--- src/rtl/counter_arb_pkg.sv ---
// Shared types and default parameter values for the counter arbiter slice.
// Imported by counter_arb and rr_pick.
package counter_arb_pkg;

    typedef enum logic [0:0] {
        ST_IDLE   = 1'b0,
        ST_LOCKED = 1'b1
    } arb_state_e;

    localparam int unsigned DEF_W        = 10;
    localparam int unsigned DEF_N        = 4;
    localparam int unsigned DEF_LOCK_MAX = 8;

endpackage

--- src/rtl/rr_pick.sv ---
// Round-robin priority picker: first requester after ptr (ptr+1, ptr+2, ... mod N) wins.
// Purely combinational; returns one-hot grant, its index and a valid flag.
module rr_pick
    import counter_arb_pkg::*;
#(
    parameter int unsigned N  = DEF_N,
    parameter int unsigned PW = $clog2(N)
) (
    input  logic [N-1:0]  req,
    input  logic [PW-1:0] ptr,
    output logic [N-1:0]  gnt,
    output logic [PW-1:0] idx,
    output logic          valid
);

    logic [PW:0] pos;

    always_comb begin
        gnt   = '0;
        idx   = '0;
        valid = 1'b0;
        pos   = '0;
        // ptr < N and offset <= N, so a single conditional subtract wraps the index
        for (int unsigned k = 1; k <= N; k++) begin
            pos = {1'b0, ptr} + (PW+1)'(k);
            if (pos >= (PW+1)'(N)) begin
                pos = pos - (PW+1)'(N);
            end
            if (!valid && req[pos[PW-1:0]]) begin
                valid = 1'b1;
                idx   = pos[PW-1:0];
            end
        end
        if (valid) begin
            gnt = N'(1) << idx;
        end
    end

endmodule

--- src/rtl/counter_arb.sv ---
// Shared counter arbitrated between N requesters, round-robin with optional
// bounded lock; each transfer clears or increments the counter (wrap at LIMIT).
module counter_arb
    import counter_arb_pkg::*;
#(
    parameter int unsigned W        = DEF_W,
    parameter int unsigned N        = DEF_N,
    parameter int unsigned LIMIT    = 2**(W-1) - 1,
    parameter int unsigned LOCK_MAX = DEF_LOCK_MAX
) (
    input  logic         clk,
    input  logic         rst_n,
    input  logic [N-1:0] req,
    input  logic [N-1:0] clr,
    input  logic [N-1:0] lock,
    output logic [N-1:0] gnt,
    output logic [W-1:0] count,
    output logic         wrap,
    output logic         locked
);

    localparam int unsigned PW = $clog2(N);
    localparam int unsigned CW = $clog2(LOCK_MAX + 1);

    arb_state_e    state_q, state_d;
    logic [PW-1:0] ptr_q, ptr_d;
    logic [PW-1:0] owner_q, owner_d;
    logic [CW-1:0] lcnt_q, lcnt_d;
    logic [W-1:0]  count_q, count_d;
    logic          wrap_q, wrap_d;

    logic [N-1:0]  pick_gnt;
    logic [PW-1:0] pick_idx;
    logic          pick_valid;
    logic          owner_req;
    logic          xfer;
    logic [PW-1:0] xfer_idx;
    logic [CW-1:0] lcnt_inc;

    rr_pick #(
        .N  (N),
        .PW (PW)
    ) u_pick (
        .req   (req),
        .ptr   (ptr_q),
        .gnt   (pick_gnt),
        .idx   (pick_idx),
        .valid (pick_valid)
    );

    assign owner_req = req[owner_q];

    // Grant path: held at zero through reset so no operation is ever accepted there
    always_comb begin
        gnt      = '0;
        xfer     = 1'b0;
        xfer_idx = owner_q;
        if (rst_n) begin
            if (state_q == ST_LOCKED) begin
                if (owner_req) begin
                    gnt  = N'(1) << owner_q;
                    xfer = 1'b1;
                end
            end else if (pick_valid) begin
                gnt      = pick_gnt;
                xfer     = 1'b1;
                xfer_idx = pick_idx;
            end
        end
    end

    always_comb begin
        state_d  = state_q;
        ptr_d    = ptr_q;
        owner_d  = owner_q;
        lcnt_d   = lcnt_q;
        count_d  = count_q;
        wrap_d   = 1'b0;
        lcnt_inc = lcnt_q + CW'(1);

        if (xfer) begin
            if (clr[xfer_idx]) begin
                count_d = '0;
            end else if (count_q == W'(LIMIT)) begin
                count_d = '0;
                wrap_d  = 1'b1;
            end else begin
                count_d = count_q + W'(1);
            end
        end

        case (state_q)
            ST_IDLE: begin
                if (xfer) begin
                    ptr_d = xfer_idx;
                    if (lock[xfer_idx]) begin
                        if (LOCK_MAX > 1) begin
                            state_d = ST_LOCKED;
                            owner_d = xfer_idx;
                            lcnt_d  = CW'(1);
                        end
                    end
                end
            end
            ST_LOCKED: begin
                // Release parks ptr on the owner so it becomes lowest priority
                if (!owner_req || !lock[owner_q] || lcnt_inc == CW'(LOCK_MAX)) begin
                    state_d = ST_IDLE;
                    ptr_d   = owner_q;
                    lcnt_d  = '0;
                end else begin
                    lcnt_d = lcnt_inc;
                end
            end
            default: begin
                state_d = ST_IDLE;
            end
        endcase
    end

    always_ff @(posedge clk) begin
        if (!rst_n) begin
            state_q <= ST_IDLE;
            ptr_q   <= PW'(N - 1);
            owner_q <= '0;
            lcnt_q  <= '0;
            count_q <= '0;
            wrap_q  <= 1'b0;
        end else begin
            state_q <= state_d;
            ptr_q   <= ptr_d;
            owner_q <= owner_d;
            lcnt_q  <= lcnt_d;
            count_q <= count_d;
            wrap_q  <= wrap_d;
        end
    end

    assign count  = count_q;
    assign wrap   = wrap_q;
    assign locked = (state_q == ST_LOCKED);

    logic started_q;

    always_ff @(posedge clk) begin
        started_q <= 1'b1;
        if (started_q !== 1'b1) begin
            a_init_rst : assume (!rst_n);
        end
        a_rst_gnt : assert (rst_n || gnt == '0);
        if (rst_n) begin
            a_onehot  : assert ($onehot0(gnt));
            a_gnt_req : assert ((gnt & ~req) == '0);
            a_limit   : assert (count_q <= W'(LIMIT));
            a_owner   : assert (!locked || ({1'b0, owner_q} < (PW+1)'(N)));
        end
    end

endmodule
--- config.mk ---
export PLATFORM = asap7
export DESIGN_NAME = counter_arb
export DESIGN_NICKNAME = d
export VERILOG_FILES = /design/src/rtl/counter_arb_pkg.sv /design/src/rtl/rr_pick.sv /design/src/rtl/counter_arb.sv
export SDC_FILE = /design/constraint.sdc
export NUM_CORES = 1
export LEC_CHECK = 0
export ABC_AREA = 1
export BUFFER_PORTS_ARGS = -buffer_cell BUFx2_ASAP7_75t_R
export CAP_MARGIN = 20
export CORE_AREA = 1 1 9.7 8.2
export CORNER = TC
export CTS_BUF_LIST = BUFx8_ASAP7_75t_R BUFx16f_ASAP7_75t_R
export CTS_CLUSTER_DIAMETER = 50
export DETAILED_ROUTE_END_ITERATION = 16
export DIE_AREA = 0 0 10.7 9.2
export GPL_TIMING_DRIVEN = 0
export PLACE_DENSITY = 0.68
export SLEW_MARGIN = 40
export SYNTH_ARGS = -nofsm -noshare
export SYNTH_HDL_FRONTEND = slang
export SYNTH_HIERARCHICAL = 1
export SYNTH_MINIMUM_KEEP_SIZE = 0
export SYNTH_SLANG_ARGS = --single-unit
--- constraint.sdc ---
# times in ps, capacitances in fF
create_clock -name clk -period 465 [get_ports clk]
set_clock_uncertainty 15 [all_clocks]
set_input_delay 46.5 -clock clk [delete_from_list [all_inputs] [get_ports clk]]
set_output_delay 46.5 -clock clk [all_outputs]
set_load 2 [all_outputs]
--- asap7_excerpts/config.mk ---
# Some lines of asap7/config.mk
# A value set with ?= is a default, which the design's own settings replace.
export DONT_USE_CELLS          = *x1p*_ASAP7* *xp*_ASAP7*
export DONT_USE_CELLS          += SDF* ICG*
export IO_PLACER_H             ?= M4
export IO_PLACER_V             ?= M5
export PLACE_DENSITY ?= 0.60
export MIN_ROUTING_LAYER       ?= M2
export MIN_CLK_ROUTING_LAYER   ?= M4
export MAX_ROUTING_LAYER       ?= M7
--- asap7_excerpts/tech.lef ---
# Some lines of asap7/lef/asap7_tech_1x_201209.lef
LAYER M1
  TYPE ROUTING ;
  DIRECTION VERTICAL ;
  PITCH 0.036 ;
  WIDTH 0.018 ;
END M1
LAYER M2
  TYPE ROUTING ;
  DIRECTION HORIZONTAL ;
  WIDTH 0.018 ;
  PITCH 0.045 0.036 ;
END M2
LAYER M3
  TYPE ROUTING ;
  DIRECTION VERTICAL ;
  PITCH 0.036 ;
  WIDTH 0.018 ;
END M3
LAYER M4
  TYPE ROUTING ;
  DIRECTION HORIZONTAL ;
  PITCH 0.048 ;
  WIDTH 0.024 ;
END M4
LAYER M5
  TYPE ROUTING ;
  DIRECTION VERTICAL ;
  PITCH 0.048 ;
  WIDTH 0.024 ;
END M5
LAYER M6
  TYPE ROUTING ;
  DIRECTION HORIZONTAL ;
  PITCH 0.064 ;
  WIDTH 0.032 ;
END M6
LAYER M7
  TYPE ROUTING ;
  DIRECTION VERTICAL ;
  PITCH 0.064 ;
  WIDTH 0.032 ;
  TYPE ROUTING ;
  DIRECTION VERTICAL ;
END M7
# Some lines of asap7/lef/asap7sc7p5t_28_R_1x_220121a.lef
SITE asap7sc7p5t
  CLASS CORE ;
  SIZE 0.054 BY 0.270 ;
END asap7sc7p5t
--- asap7_excerpts/setRC.tcl ---
# Some lines of asap7/setRC.tcl
# Resistance in kohm and capacitance in fF, per um of wire. Final timing uses extracted values instead.
set_layer_rc -layer M2 -resistance 4.62311E-02 -capacitance 1.84542E-01
set_layer_rc -layer M3 -resistance 3.63251E-02 -capacitance 1.53955E-01
set_layer_rc -layer M4 -resistance 2.03083E-02 -capacitance 1.89434E-01
set_layer_rc -layer M5 -resistance 1.93005E-02 -capacitance 1.71593E-01
set_layer_rc -layer M6 -resistance 1.18619E-02 -capacitance 1.76146E-01
set_layer_rc -layer M7 -resistance 1.25311E-02 -capacitance 1.47030E-01
set_wire_rc -signal -resistance 3.23151E-02 -capacitance 1.73323E-01
set_wire_rc -clock -resistance 5.13971E-02 -capacitance 1.44549E-01
--- asap7_excerpts/cells.lib ---
/* Parts of the Liberty data used for synthesis and timing (excerpt, values as in the source).
   Cells: for some kinds of gate, the type with the most instances after synthesis of run 1. It also
   covers part of the worst setup path after synthesis of run 1. Some of that path's arcs have their
   delay table, in full. Further tables are examples, with their first few index points only. All
   files have the units and conditions of the first. Everything else is left out. */
/* asap7/lib/NLDM/asap7sc7p5t_AO_RVT_TT_nldm_211120.lib.gz */
library (asap7sc7p5t_AO_RVT_TT_nldm_211120) {
  delay_model : table_lookup;
  capacitive_load_unit (1,ff);
  leakage_power_unit : "1pW";
  time_unit : "1ps";
  voltage_unit : "1V";
  input_threshold_pct_fall : 50;
  input_threshold_pct_rise : 50;
  nom_temperature : 25;
  nom_voltage : 0.7;
  output_threshold_pct_fall : 50;
  output_threshold_pct_rise : 50;
  slew_lower_threshold_pct_fall : 10;
  slew_lower_threshold_pct_rise : 10;
  slew_upper_threshold_pct_fall : 90;
  slew_upper_threshold_pct_rise : 90;
  operating_conditions (PVT_0P7V_25C) {
    process : 1;
    temperature : 25;
    voltage : 0.7;
  }
  power_lut_template (power_template_7x7_x1) {
    variable_1 : input_transition_time;
    variable_2 : total_output_net_capacitance;
  }
  cell (AOI21x1_ASAP7_75t_R) {
    area : 0.11664;
    leakage_power () {
      value : 126.959;
    }
    pin (Y) {
      direction : output;
      function : "(!A1 * !B) + (!A2 * !B)";
      max_capacitance : 23.04;
      internal_power () {
        related_pin : "B";
        when : "(!A1 * !A2)";
        rise_power (power_template_7x7_x1) {
          index_1 ("5, 10, 20");
          index_2 ("0.36, 0.72, 1.44");
          values ( \
            "0.253657, 0.257604, 0.26242", \
            "0.247912, 0.252821, 0.257262", \
            "0.24765, 0.247589, 0.24913" \
          );
        }
      }
    }
    pin (A1) {
      direction : input;
      capacitance : 1.11252;
    }
    pin (A2) {
      direction : input;
      capacitance : 0.963289;
    }
    pin (B) {
      direction : input;
      capacitance : 1.13437;
    }
  }
}
/* asap7/lib/NLDM/asap7sc7p5t_INVBUF_RVT_TT_nldm_220122.lib.gz */
library (asap7sc7p5t_INVBUF_RVT_TT_nldm_211120) {
  lu_table_template (delay_template_7x7_x1) {
    variable_1 : input_net_transition;
    variable_2 : total_output_net_capacitance;
  }
  cell (INVx1_ASAP7_75t_R) {
    area : 0.04374;
    leakage_power () {
      value : 51.1588;
    }
    pin (Y) {
      direction : output;
      function : "!A";
      max_capacitance : 46.08;
    }
    pin (A) {
      direction : input;
      capacitance : 0.619928;
    }
  }
  cell (INVx3_ASAP7_75t_R) {
    area : 0.0729;
    pin (Y) {
      direction : output;
      function : "!A";
      max_capacitance : 92.16;
      timing () {
        related_pin : "A";
        timing_sense : negative_unate;
        timing_type : combinational;
        cell_fall (delay_template_7x7_x1) {
          index_1 ("5, 10, 20, 40, 80, 160, 320");
          index_2 ("1.44, 2.88, 5.76, 11.52, 23.04, 46.08, 92.16");
          values ( \
            "5.02483, 6.60537, 9.76791, 16.0529, 28.5313, 53.49, 103.442", \
            "6.43062, 8.34563, 11.4836, 17.7814, 30.2874, 55.1746, 105.261", \
            "8.38607, 10.9878, 14.9703, 21.4408, 33.7908, 58.6813, 108.671", \
            "10.9016, 14.5221, 19.9901, 28.1584, 40.9919, 65.9456, 115.663", \
            "14.0775, 19.1248, 26.7309, 38.0251, 54.6368, 79.9239, 129.536", \
            "18.0532, 24.9279, 35.4328, 51.2369, 74.2073, 107.778, 158.647", \
            "22.4354, 31.8208, 46.311, 68.1924, 99.9926, 145.174, 213.178" \
          );
        }
      }
    }
    pin (A) {
      direction : input;
      capacitance : 1.76686;
    }
  }
}
/* asap7/lib/NLDM/asap7sc7p5t_OA_RVT_TT_nldm_211120.lib.gz */
library (asap7sc7p5t_OA_RVT_TT_nldm_211120) {
  power_lut_template (power_template_7x7_x1) {
    variable_1 : input_transition_time;
    variable_2 : total_output_net_capacitance;
  }
  cell (OAI21x1_ASAP7_75t_R) {
    area : 0.11664;
    leakage_power () {
      value : 140.085;
    }
    pin (Y) {
      direction : output;
      function : "(!A1 * !A2) + (!B)";
      max_capacitance : 46.08;
      internal_power () {
        related_pin : "B";
        when : "(!A1 * A2)";
        rise_power (power_template_7x7_x1) {
          index_1 ("5, 10");
          index_2 ("0.72, 1.44");
          values ( \
            "0.340016, 0.343668", \
            "0.330112, 0.336726" \
          );
        }
      }
    }
    pin (A1) {
      direction : input;
      capacitance : 1.1124;
    }
    pin (A2) {
      direction : input;
      capacitance : 0.952497;
    }
    pin (B) {
      direction : input;
      capacitance : 1.25069;
    }
  }
}
/* asap7/lib/NLDM/asap7sc7p5t_SIMPLE_RVT_TT_nldm_211120.lib.gz */
library (asap7sc7p5t_SIMPLE_RVT_TT_nldm_211120) {
  lu_table_template (delay_template_7x7_x1) {
    variable_1 : input_net_transition;
    variable_2 : total_output_net_capacitance;
  }
  cell (NAND2x1_ASAP7_75t_R) {
    area : 0.08748;
    leakage_power () {
      value : 91.2355;
    }
    pin (Y) {
      direction : output;
      function : "(!A) + (!B)";
      max_capacitance : 46.08;
      timing () {
        related_pin : "A";
        timing_sense : negative_unate;
        timing_type : combinational;
        cell_fall (delay_template_7x7_x1) {
          index_1 ("5, 10, 20, 40, 80, 160, 320");
          index_2 ("0.72, 1.44, 2.88, 5.76, 11.52, 23.04, 46.08");
          values ( \
            "7.47976, 9.5856, 13.7298, 21.9732, 38.4309, 71.3278, 137.124", \
            "8.81233, 10.9406, 15.108, 23.3538, 39.8414, 72.7334, 138.525", \
            "10.6367, 13.1409, 17.5877, 25.8649, 42.3261, 75.2554, 141.041", \
            "13.2224, 16.3091, 21.5071, 30.6774, 47.2905, 80.2345, 145.816", \
            "16.2852, 20.5129, 27.1652, 38.1793, 56.6533, 89.7456, 155.222", \
            "19.0939, 25.0875, 34.4201, 48.9438, 71.4605, 108.493, 174.931", \
            "19.7212, 28.5903, 42.0332, 62.3251, 92.2146, 137.981, 212.166" \
          );
        }
      }
    }
    pin (A) {
      direction : input;
      capacitance : 0.990183;
    }
    pin (B) {
      direction : input;
      capacitance : 0.990331;
    }
  }
  cell (NOR2x1_ASAP7_75t_R) {
    area : 0.08748;
    leakage_power () {
      value : 82.0628;
    }
    pin (Y) {
      direction : output;
      function : "(!A * !B)";
      max_capacitance : 46.08;
    }
    pin (A) {
      direction : input;
      capacitance : 1.00136;
    }
    pin (B) {
      direction : input;
      capacitance : 1.01718;
    }
  }
}
=== Cells and area after synthesis of run 1, for the excerpt's cell types ===
{| class="wikitable"
|+ Instances and area
! cell !! number !! area of all instances (µm²)
|-
| NAND2x1 || 33 || 2.887
|-
| OAI21x1 || 31 || 3.616
|-
| INVx1 || 30 || 1.312
|-
| AOI21x1 || 27 || 3.149
|-
| NOR2x1 || 24 || 2.100
|-
| INVx3 || 3 || 0.219
|-
| other types (22) || 89 || 14.332
|-
| all cells || 237 || 27.615
|}

=== Worst setup path after synthesis of run 1, arc by arc ===
OpenSTA, ideal clock, no wires.

* Path kind: reg-to-reg
* Clock arrival at the launching flip-flop: 0.0 ps

{| class="wikitable"
|+ Arcs
! cell !! timing arc !! transitions !! slew at the input (ps) !! output load (fF) !! arc delay (ps)
|-
| DFFHQNx1 || CLK -> QN || rise -> rise || 0.0 || 1.73 || 51.6
|-
| INVx1 || A -> Y || rise -> fall || 27.3 || 6.43 || 32.6
|-
| BUFx12f || A -> Y || fall -> fall || 46.6 || 10.56 || 31.0
|-
| NAND2x1 || A -> Y || fall -> rise || 12.9 || 0.99 || 14.3
|-
| NAND2x1 || A -> Y || rise -> fall || 18.0 || 3.14 || 17.8
|-
| NAND2x2 || A -> Y || fall -> rise || 23.8 || 3.94 || 22.2
|-
| INVx1 || A -> Y || rise -> fall || 26.6 || 2.09 || 17.4
|-
| NAND2x1 || B -> Y || fall -> rise || 19.9 || 3.23 || 24.0
|-
| AND2x4 || B -> Y || rise -> rise || 37.7 || 5.83 || 31.4
|-
| NAND2x2 || B -> Y || rise -> fall || 18.5 || 4.07 || 14.7
|-
| OAI21x1 || A2 -> Y || fall -> rise || 18.2 || 6.25 || 35.4
|-
| INVx3 || A -> Y || rise -> fall || 60.7 || 2.26 || 15.0
|-
| AOI21x1 || B -> Y || fall -> rise || 17.3 || 4.44 || 28.8
|-
| NOR2x2 || B -> Y || rise -> fall || 45.3 || 3.24 || 21.4
|-
| OAI21x1 || A2 -> Y || fall -> rise || 24.8 || 4.67 || 31.1
|-
| NOR3x1 || A -> Y || rise -> fall || 48.4 || 0.56 || 17.2
|}

* Arrival: 406.1 ps
* Required time: 441.9 ps
* Slack: 35.8 ps

==> results.md, run 1 <==
- Port bufs: 28
- Total number of vias: roughly 2.0k
- CP Data Required Time: between 400 and 500 ps
- Mapped Area: ~28 sq um
- Hold Crit Start: rst_n
- Warnings from Yosys: 33
- Die H: between 9 and 10 microns
- Root Buffer: BUFx8
- Gr usage total: 6.19%
- Drt via density: 6.23
- Final setup vio count: 0
- Clk buf depth: 2
- Ratio of cells with drive above 1 in the final layout: 27.4%
- TritonCTS clock tree: built
- Post-CTS Hold Buffers: 0
- RSZ-0062 raised after global routing: false
- Crit path launch: ptr_q[0]
- Largest net degree at the start of global routing: 11
- DP Cell Count: 317
- Final Cycle Share: ~94%
- Synthesized flop and latch total: 20
- Max VDD drop: 2.71 mV
- CP arrival: 463 ps
- Yosys cell types: 28
- Final Non-Filler Cells: about 320
- Io pins: 30
- Reg clk slew, reported paths: 15 ps
- Cell Area, Placed: around 31 sq um
- Area growth, synth to finish: 15.5%
- P per Cell Area: approximately 12000 mW/mm^2
- Slew HR: 71.2%
- Count of final max-slew check failures: 0
- Tightest Pin Transition: 92.0 ps
- CP Class: flip-flop to flip-flop
- Crit path max fanout: 10
- Synth top area cells: DFFHQNx1 (21%), OAI21x1 (13%), AOI21x1 (11%)
- Most common cell after layout, fill and taps aside: NAND2x1
- Antenna fix cells: 0
- Initial DRC Count: 19
- Routed Antenna Nets: 0
- Core Footprint: ~61 sq um
- Net count after synthesis: roughly 250
- Max-cap violation count: 0
- Comb power frac: 71.9%
- R2r setup slk: between 20 and 30 ps
- Status: complete, no violations
- Yosys top cell by area: DFFHQNx1
- Reg power frac: 18.6%
- Top-area cell type share of the netlist area: a little over a fifth
- Cells after Synth: approximately 240
- Die area: between 90 and 100 sq um
- First-pass GRT wire length: 815 microns
- Vias in the first global route: about 1.9k
- Nature of the critical path endpoint: flip-flop
- Post-synth ARST share: 0%
- Gpl congestion: roughly 0.52
- Crit-path most repeated cell: NAND2x1
- Final Hold Fails: 0
- Wirelength, routed: ~470 microns
- Max stage delay cell, worst path: DFFHQNx1
- Sequential area share after synthesis: 21.1%
- # fillers: roughly 360
- Minimum clock period: between 400 and 500 ps
- Final Instance Area: 31.9 sq um
- Row count: 26
- Crit start category: flip-flop
- Largest delay share family, worst path: simple AND/OR/NAND/NOR gates
- Critical-path cell list: INVx2 > BUFx12f > NAND2x1 > NAND2x1 > NAND2x2 > INVx1 > NAND2x1 > AND2x4 > NAND2x2 > OAI21x1 > INVx3 > AOI21x1 > NOR2x2 > OAI21x1 > NOR3x1
- 1st-pass router iterations: 4
- WL/cell: around 1.4 microns
- Hold Path Depth: 3
- CP Buf/Inv Count: 4
- DP HPWL: 399 microns
- Net Switching: slightly above 200 uW
- Hold Crit Class: input port to flip-flop
- Clock Power Share: a little under a tenth
- Avg Inst Size Synth: approximately 0.12 sq um
- Net count, final: around 290
- Pleak: around 0.026 uW
- Max H-tree Level: 1
- Largest stage delay, worst path: 60 ps
- Most common flop cell mapped by yosys: DFFHQNx1
- R2R depth: 15
- Total global routing overflow: 0
- Pint: 190 uW
- Starting density of the core: 45.5%
- Final hold slack: about 29 ps
- Worst-Skew Late Latency: 45 ps
- Reg2reg start: ptr_q[0]
- R2R Path End: count[9]
- Hold Crit Endpoint: locked
- CTS Sinks: 20
- Fmax: between 2000 and 2500 MHz
- Sw Ratio: between 50 and 60%
- DRC: 0
- Cts bufs inserted: 3
- Commonest non-fill, non-tap cells in the layout: NAND2x1 (33), OAI21x1 (31), INVx1 (29), BUFx2 (29), AOI21x1 (27)
- Die W: between 10 and 15 microns
==> timing repair <==
| action | CTS | global route |
|---|---|---|
| endpoints found under the setup margin | 3 | 6 |
| setup buffers | 2 | 0 |
| gates resized for setup | 0 | 1 |
| pin swaps | 1 | 0 |
==> synthesized netlist by cell type (2+ instances only) <==
cell type  count
NAND2x1       33
OAI21x1       31
INVx1         30
AOI21x1       27
NOR2x1        24
DFFHQNx1      20
AND2x2         7
NAND3x1        7
NOR3x1         7
AO21x1         5
AND3x1         4
AO32x1         4
BUFx4f         4
INVx2          4
NAND2x2        4
NOR2x2         4
OR4x1          4
XOR2x2         4
INVx3          3
BUFx6f         2
OA21x2         2
==> layout make-up <==
cell class	count	area, sq um	share of cell area, %
sequential	20	5.83	18.3
buffer	8	1.09	3.43
clock buffer	3	0.525	1.65
timing repair buffer	30	2.22	6.95
tap	52	1.52	4.76
inverter	38	1.88	5.90
multi-input combinational	171	18.8	59.0
==> power by group through the flow <==
stage	Clock, uW	Sequential, uW	Combinational (uW)
after global placement	0	74.7	278
final	37.5	73.2	283
after CTS	38.1	73.1	285
after floorplan	0	74.2	248
after detailed placement	0	74.8	279
after global routing	39.7	73.6	298
==> metal layers <==
metal | global-route usage (%) | vias up | routed length (microns)
M1 | - | 836 | -
M2 | 15.3 | 1061 | 205
M3 | 11.5 | 85 | 210
M4 | 1.97 | 23 | 31
M5 | 1.31 | 0 | 18
M6 | 0 | 0 | 0
M7 | 0 | - | 0
==> worst min-delay path: cells and delay by family <==
kind	cells	cell delay, ps
AND/OR/NAND/NOR	1	18
buffers and inverters	1	18
AO/OA/AOI/OAI	1	18
==> sequential cells by signal (all words and copies together) (netlist names) <==
signal	cells
wrap	1
owner_q	2
ptr_q	2
count	10
lcnt_q	4
locked	1
==> worst max path at each step <==
stage                          end  slack [ps]  depth (start not counted)
after detailed placement  count[9]      -0.004                         15
after floorplan           count[9]          36                         15
final                     count[9]          27                         15
after global placement    count[8]           2                         15
after CTS                 count[8]          14                         15
after global routing      count[8]           5                         15
==> cells by family (layout without fill, tap and decap cells) <==
family                 after synthesis  count (layout)  synth area share, %
AO/OA/AOI/OAI                       70              70                 29.0
XOR/XNOR                             5               5                 2.90
buffers and inverters               46              79                 10.7
flip-flops                          20              20                 21.1
AND/OR/NAND/NOR                     96              96                 36.2
==> per-stage QoR <==
step / worst slack [ps] / power, uW / utilization, % / TNS (ps)
after floorplan: 35.8 / 323 / - / 0
after global placement: 1.60 / 353 / 51.4 / 0
after detailed placement: -0.00447 / 354 / 51.4 / -0.00447
after CTS: 13.6 / 396 / 52.5 / 0
after global routing: 5.48 / 411 / 52.6 / 0
final: 26.8 / 394 / 52.6 / 0
Power figures use the tool's default switching activity.
==> run 2, diff against run 1 <==
Settings changed: CELL_PAD_IN_SITES_DETAIL_PLACEMENT set to 2, CELL_PAD_IN_SITES_GLOBAL_PLACEMENT set to 2, CORE_AREA 1 1 9.7 8.2 to 1 1 10.8 9.1, DIE_AREA 0 0 10.7 9.2 to 0 0 11.8 10.1, PLACE_DENSITY 0.68 to not set, PLACE_DENSITY_LB_ADDON set to 0.1.
==> run 2 against run 1 <==
  * Die area increased by 21%
  * Worst hold slack got worse by 1.5 ps
  * Power increased by 3.6%
  * Wire length increased by 26%
  * Count of clock-buffer cells in the layout unchanged
  * Sequential power about the same
  * Non-clock buffer count increased by 3
  * Core utilization decreased by 10 points
  * Global-route usage about the same
  * Critical path depth unchanged
  * Design area increased by 1.6%
  * Via count increased by 0.15%
  * Critical endpoint is now owner_q[1]
  * Largest cell class unchanged
==> results.md, run 2 (synthesis results as in run 1) <==
- Area growth, synth to finish: 17.3%
- DP HPWL: around 490 microns
- Routed Antenna Nets: 0
- Count of final max-slew check failures: 0
- Die W: 11.8 microns
- CP arrival: between 400 and 500 ps
- Worst-Skew Late Latency: between 40 and 50 ps
- Minimum clock period: 445 ps
- P per Cell Area: between 10000 and 15000 mW/mm^2
- Max FFs per register: 10
- Max-cap violation count: 0
- Total global routing overflow: 0
- # fillers: about 520
- Antenna fix cells: 0
- Max VDD drop: between 2 and 3 mV
- Starting density of the core: a little over a third
- Status: complete, no violations
- Net count, final: ~290
- Total number of vias: between 2k and 2.5k
- Clk buf depth: 2
- 1st-pass router iterations: 2
- Cell Area, Placed: ~31 sq um
- Final Cycle Share: between 90% and 100%
- Fmax: approximately 2200 MHz
- Root Buffer: BUFx8
- WL/cell: 1.76 microns
- Hold Crit Class: input port to flip-flop
- DRC: 0
- CP Data Required Time: about 480 ps
- Final Instance Area: approximately 32 sq um
- Drt via density: between 6 and 7
- First-pass GRT wire length: ~930 microns
- CTS Sinks: 20
- Net Switching: around 210 uW
- Vias in the first global route: between 1.5k and 2k
- Final setup vio count: 0
- Die H: 10.1 microns
- Ratio of cells with drive above 1 in the final layout: about 28%
- Tightest Pin Transition: around 96 ps
- Port bufs: 28
- Max H-tree Level: 1
- Crit start category: flip-flop
- Die area: 119 sq um
- Cts bufs inserted: 3
- Final core utilization: around 42%
- Sw Ratio: a little over half
- Pleak: between 0.02 and 0.03 uW
- Comb power frac: a little under three quarters
- Row count: 29
- Crit path max fanout: 10
- Nature of the critical path endpoint: flip-flop
- RSZ-0062 raised after global routing: false
- Reg power frac: 17.9%
- Wirelength, routed: roughly 580 microns
- Gr usage total: under 10%
- Slew HR: roughly 70%
- CP Class: flip-flop to flip-flop
- Reg clk slew, reported paths: ~17 ps
- Pint: between 150 and 200 uW
- Gpl congestion: around 0.54
- Commonest non-fill, non-tap cells in the layout: NAND2x1 (33), OAI21x1 (31), INVx1 (29), BUFx2 (29), AOI21x1 (27)
- Io pins: 30
- TritonCTS clock tree: built
- Clock Power Share: between 10% and 20%
- Final Hold Fails: 0
- Initial DRC Count: 23
- Most common cell after layout, fill and taps aside: NAND2x1
- Largest net degree at the start of global routing: 13
- Post-CTS Hold Buffers: 0
- Core Footprint: 76.5 sq um
[run 2: changes by cell type in the layout (fill, tap and decap cells not counted)]
cell / before / now
INVx3: 3 / 4
BUFx3: 2 / 5
[run 2: repair_timing]
action,4_1_cts,5_1_grt
endpoints found under the setup margin,4,6
setup buffers,0,5
gates resized for setup,1,0
gates cloned,0,0
pin swaps,0,2
[run 2: power by group through the flow]
stage	registers, uW	clock network, uW	logic, uW
after detailed placement	74.8	0	285
final	73.1	41.0	294
after CTS	73.1	42.5	286
after global placement	74.8	0	284
after floorplan	74.2	0	248
after global routing	73.5	43.6	308
[run 2: through the flow]
step	power (uW)	cells	hold WS, ps	worst slack [ps]	TNS (ps)
after global routing	425	332	27.0	1.69	0
after detailed placement	360	323	37.1	-9.43	-33.7
final	408	332	27.1	19.5	0
after floorplan	323	237	35.2	35.8	0
after global placement	358	323	36.8	-7.13	-23.1
after CTS	402	327	27.1	1.88	0
[run 2: layout make-up]
class	instances	area (sq um)	area share, %
multi-input combinational	171	18.8	58.1
inverter	38	1.88	5.81
buffer	8	1.09	3.38
clock inverter	1	0.0729	0.225
sequential	20	5.83	18.0
timing repair buffer	33	2.48	7.65
tap	58	1.69	5.22
clock buffer	3	0.525	1.62
[run 2: routing by layer]
metal | wire, microns | GRT usage [%]
M5 | 12 | 1.04
M4 | 27 | 1.94
M3 | 252 | 11.0
M2 | 292 | 16.0
M6 | 0 | 0
M7 | 0 | 0
[run 2: worst paths after layout]
kind / startpoint / endpoint / slack (ps) / cells after the start
setup / recovery: ptr_q[0] / owner_q[1] / 20 / 15
hold / removal: rst_n / locked / 27 / 3
setup reg to reg: ptr_q[0] / owner_q[1] / 20 / 15
hold reg to reg: ptr_q[1] / ptr_q[1] / 37 / 1
[run 2: critical path, stage by stage, from the launching register on]
cell and delay (ps):
DFFHQNx1 61, INVx2 24, BUFx12f 27, NAND2x1 15, NAND2x1 18, NAND2x2 24, INVx1 19, NAND2x1 27
AND2x4 33, NAND2x2 16, OAI21x1 35, BUFx3 29, AOI21x1 13, OAI21x1 37, OAI21x1 19, AOI21x1 15
==> run 3, diff against run 2 <==
Settings changed: CELL_PAD_IN_SITES_DETAIL_PLACEMENT 2 to 0, CELL_PAD_IN_SITES_GLOBAL_PLACEMENT 2 to 1, CORE_AREA 1 1 10.8 9.1 to 1 1 9.9 8.4, CTS_CLUSTER_DIAMETER 50 to 10, DIE_AREA 0 0 11.8 10.1 to 0 0 10.9 9.4.
==> run 3 against run 2 <==
  * Clock power about the same
  * Largest power group unchanged
  * Die area decreased by 14%
  * Worst setup slack improved by 7.0 ps
  * Cell count decreased by 1.8%
  * Critical path type unchanged
  * Power decreased by 2.0%
  * Via count decreased by 3.5%
  * Fmax increased by 1.6%
==> results.md, run 3 (synthesis results as in run 1) <==
- Crit path launch: ptr_q[0]
- PnR Total Power: approximately 400 uW
- # fillers: between 300 and 400
- Starting density of the core: 42.8%
- Count of final max-slew check failures: 0
- Final core utilization: between 40 and 50%
- Crit start category: flip-flop
- Crit path max fanout: 10
- Pleak: between 0.02 and 0.03 uW
- Commonest non-fill, non-tap cells in the layout: NAND2x1 (33), OAI21x1 (31), INVx1 (29), BUFx2 (29), AOI21x1 (27)
- Gpl congestion: between 0.5 and 0.6
- Worst-Skew Late Latency: around 45 ps
- Largest net degree at the start of global routing: 13
- Area growth, synth to finish: 16.3%
- Multi-input gate area in the final layout: 18.8 sq um
- Final Hold Fails: 0
- Die W: 10.9 microns
- DRC: 0
- Ratio of cells with drive above 1 in the final layout: about 28%
- Max stage delay cell, worst path: DFFHQNx1
- Total number of vias: around 1.9k
- CP Data Required Time: between 400 and 500 ps
- Antenna fix cells: 0
- R2r setup slk: ~27 ps
- CTS Sinks: 20
- Nature of the critical path endpoint: flip-flop
- RSZ-0062 raised after global routing: false
- Hold Crit Start: rst_n
- Post-CTS Hold Buffers: 0
- Drt via density: 5.94
- Gr usage total: around 6.3%
- Final hold slack: around 28 ps
- Port bufs: 28
- Max H-tree Level: 1
- Status: complete, no violations
- TritonCTS clock tree: built
- DP HPWL: ~410 microns
- Worst setup path end: count[8]
- Net count, final: around 290
- Max FFs per register: 10
- CP arrival: about 460 ps
- Core Footprint: around 65 sq um
- Reg clk slew, reported paths: 16 ps
- Final Cycle Share: 94.3%
- Crit-path most repeated cell: NAND2x1
- Max-cap violation count: 0
- Cts bufs inserted: 3
- Slew HR: between 70% and 80%
- CP Class: flip-flop to flip-flop
- Io pins: 30
- Root Buffer: BUFx8
- Total global routing overflow: 0
- Wirelength, routed: slightly below 500 microns
- 1st-pass router iterations: 2
- Die H: roughly 9.4 microns
- Register area: roughly 5.8 sq um
- First-pass GRT wire length: roughly 830 microns
- Reg2reg start: ptr_q[0]
- Initial DRC Count: 19
- Most common cell after layout, fill and taps aside: NAND2x1
- Clk buf depth: 2
- Final setup vio count: 0
- Max VDD drop: 2.67 mV
- R2R Path End: count[8]
- P per Cell Area: around 12000 mW/mm^2
- Fmax: between 2000 and 2500 MHz
- WL/cell: 1.49 microns
- Critical-path cell list: INVx2 > BUFx12f > NAND2x1 > NAND2x1 > NAND2x2 > INVx1 > NAND2x1 > AND2x4 > NAND2x2 > OAI21x1 > INVx3 > AOI21x1 > NOR2x2 > OAI21x1 > NOR3x1
- Routed Antenna Nets: 0
- Vias in the first global route: approximately 1.8k
- Largest stage delay, worst path: 61 ps
- Tightest Pin Transition: between 90 and 100 ps
- Row count: 27
- Die area: just over 100 sq um
- Hold Crit Class: input port to flip-flop
- Hold Path Depth: 3
- R2R depth: 15
- Minimum clock period: 438 ps
run 3: cell type report:
class / instances / area share [%]
clock buffer: 3 / 1.63
multi-input combinational: 171 / 58.6
buffer: 8 / 3.41
inverter: 38 / 5.86
clock inverter: 1 / 0.227
sequential: 20 / 18.2
tap: 54 / 4.90
timing repair buffer: 31 / 7.18
run 3: power by group:
part | switching [uW] | internal, uW | leakage, uW
Combinational | 183 | 103 | 0.0213
Sequential | 6.46 | 66.5 | 0.00441
Clock | 17.9 | 22.9 | 0.000793
run 3: layer usage:
metal  up-vias  track usage, %  wire, microns
M2        1005            15.1            225
M6           0               0              0
M1         839               -              -
M5           0            1.88             17
M3          73            11.3            214
M4          21            2.13             27
M7           -               0              0
run 3: how the worst min path moves through the flow:
stage	slack, ps	to
2_1_floorplan	35	ptr_q[0]
3_3_place_gp	36	ptr_q[1]
3_5_place_dp	37	ptr_q[1]
4_1_cts	27	locked
5_1_grt	28	locked
6_report	28	locked
run 3: timing repair:
action                                  in CTS  in global routing
pin swaps                                    0                  2
gates resized for setup                      1                  0
setup buffers                                0                  3
endpoints found under the setup margin       4                  5
run 3: critical path, delay by kind of cell, from the launching register on:
family	cells	cell delay, ps
buffers and inverters	4	85
AO/OA/AOI/OAI	3	91
AND/OR/NAND/NOR	8	176
flip-flops	1	61
run 3: metrics by stage:
stage,setup TNS (ps),cell area [sq um],setup WS [ps],cells
CTS,0,31.8,9.20,323
finish,0,32.1,26.6,326
floorplan,0,27.6,35.8,237
global placement,-12.9,31.2,-4.96,319
global route,0,32.1,5.06,326
detailed placement,-4.02,31.2,-2.36,319
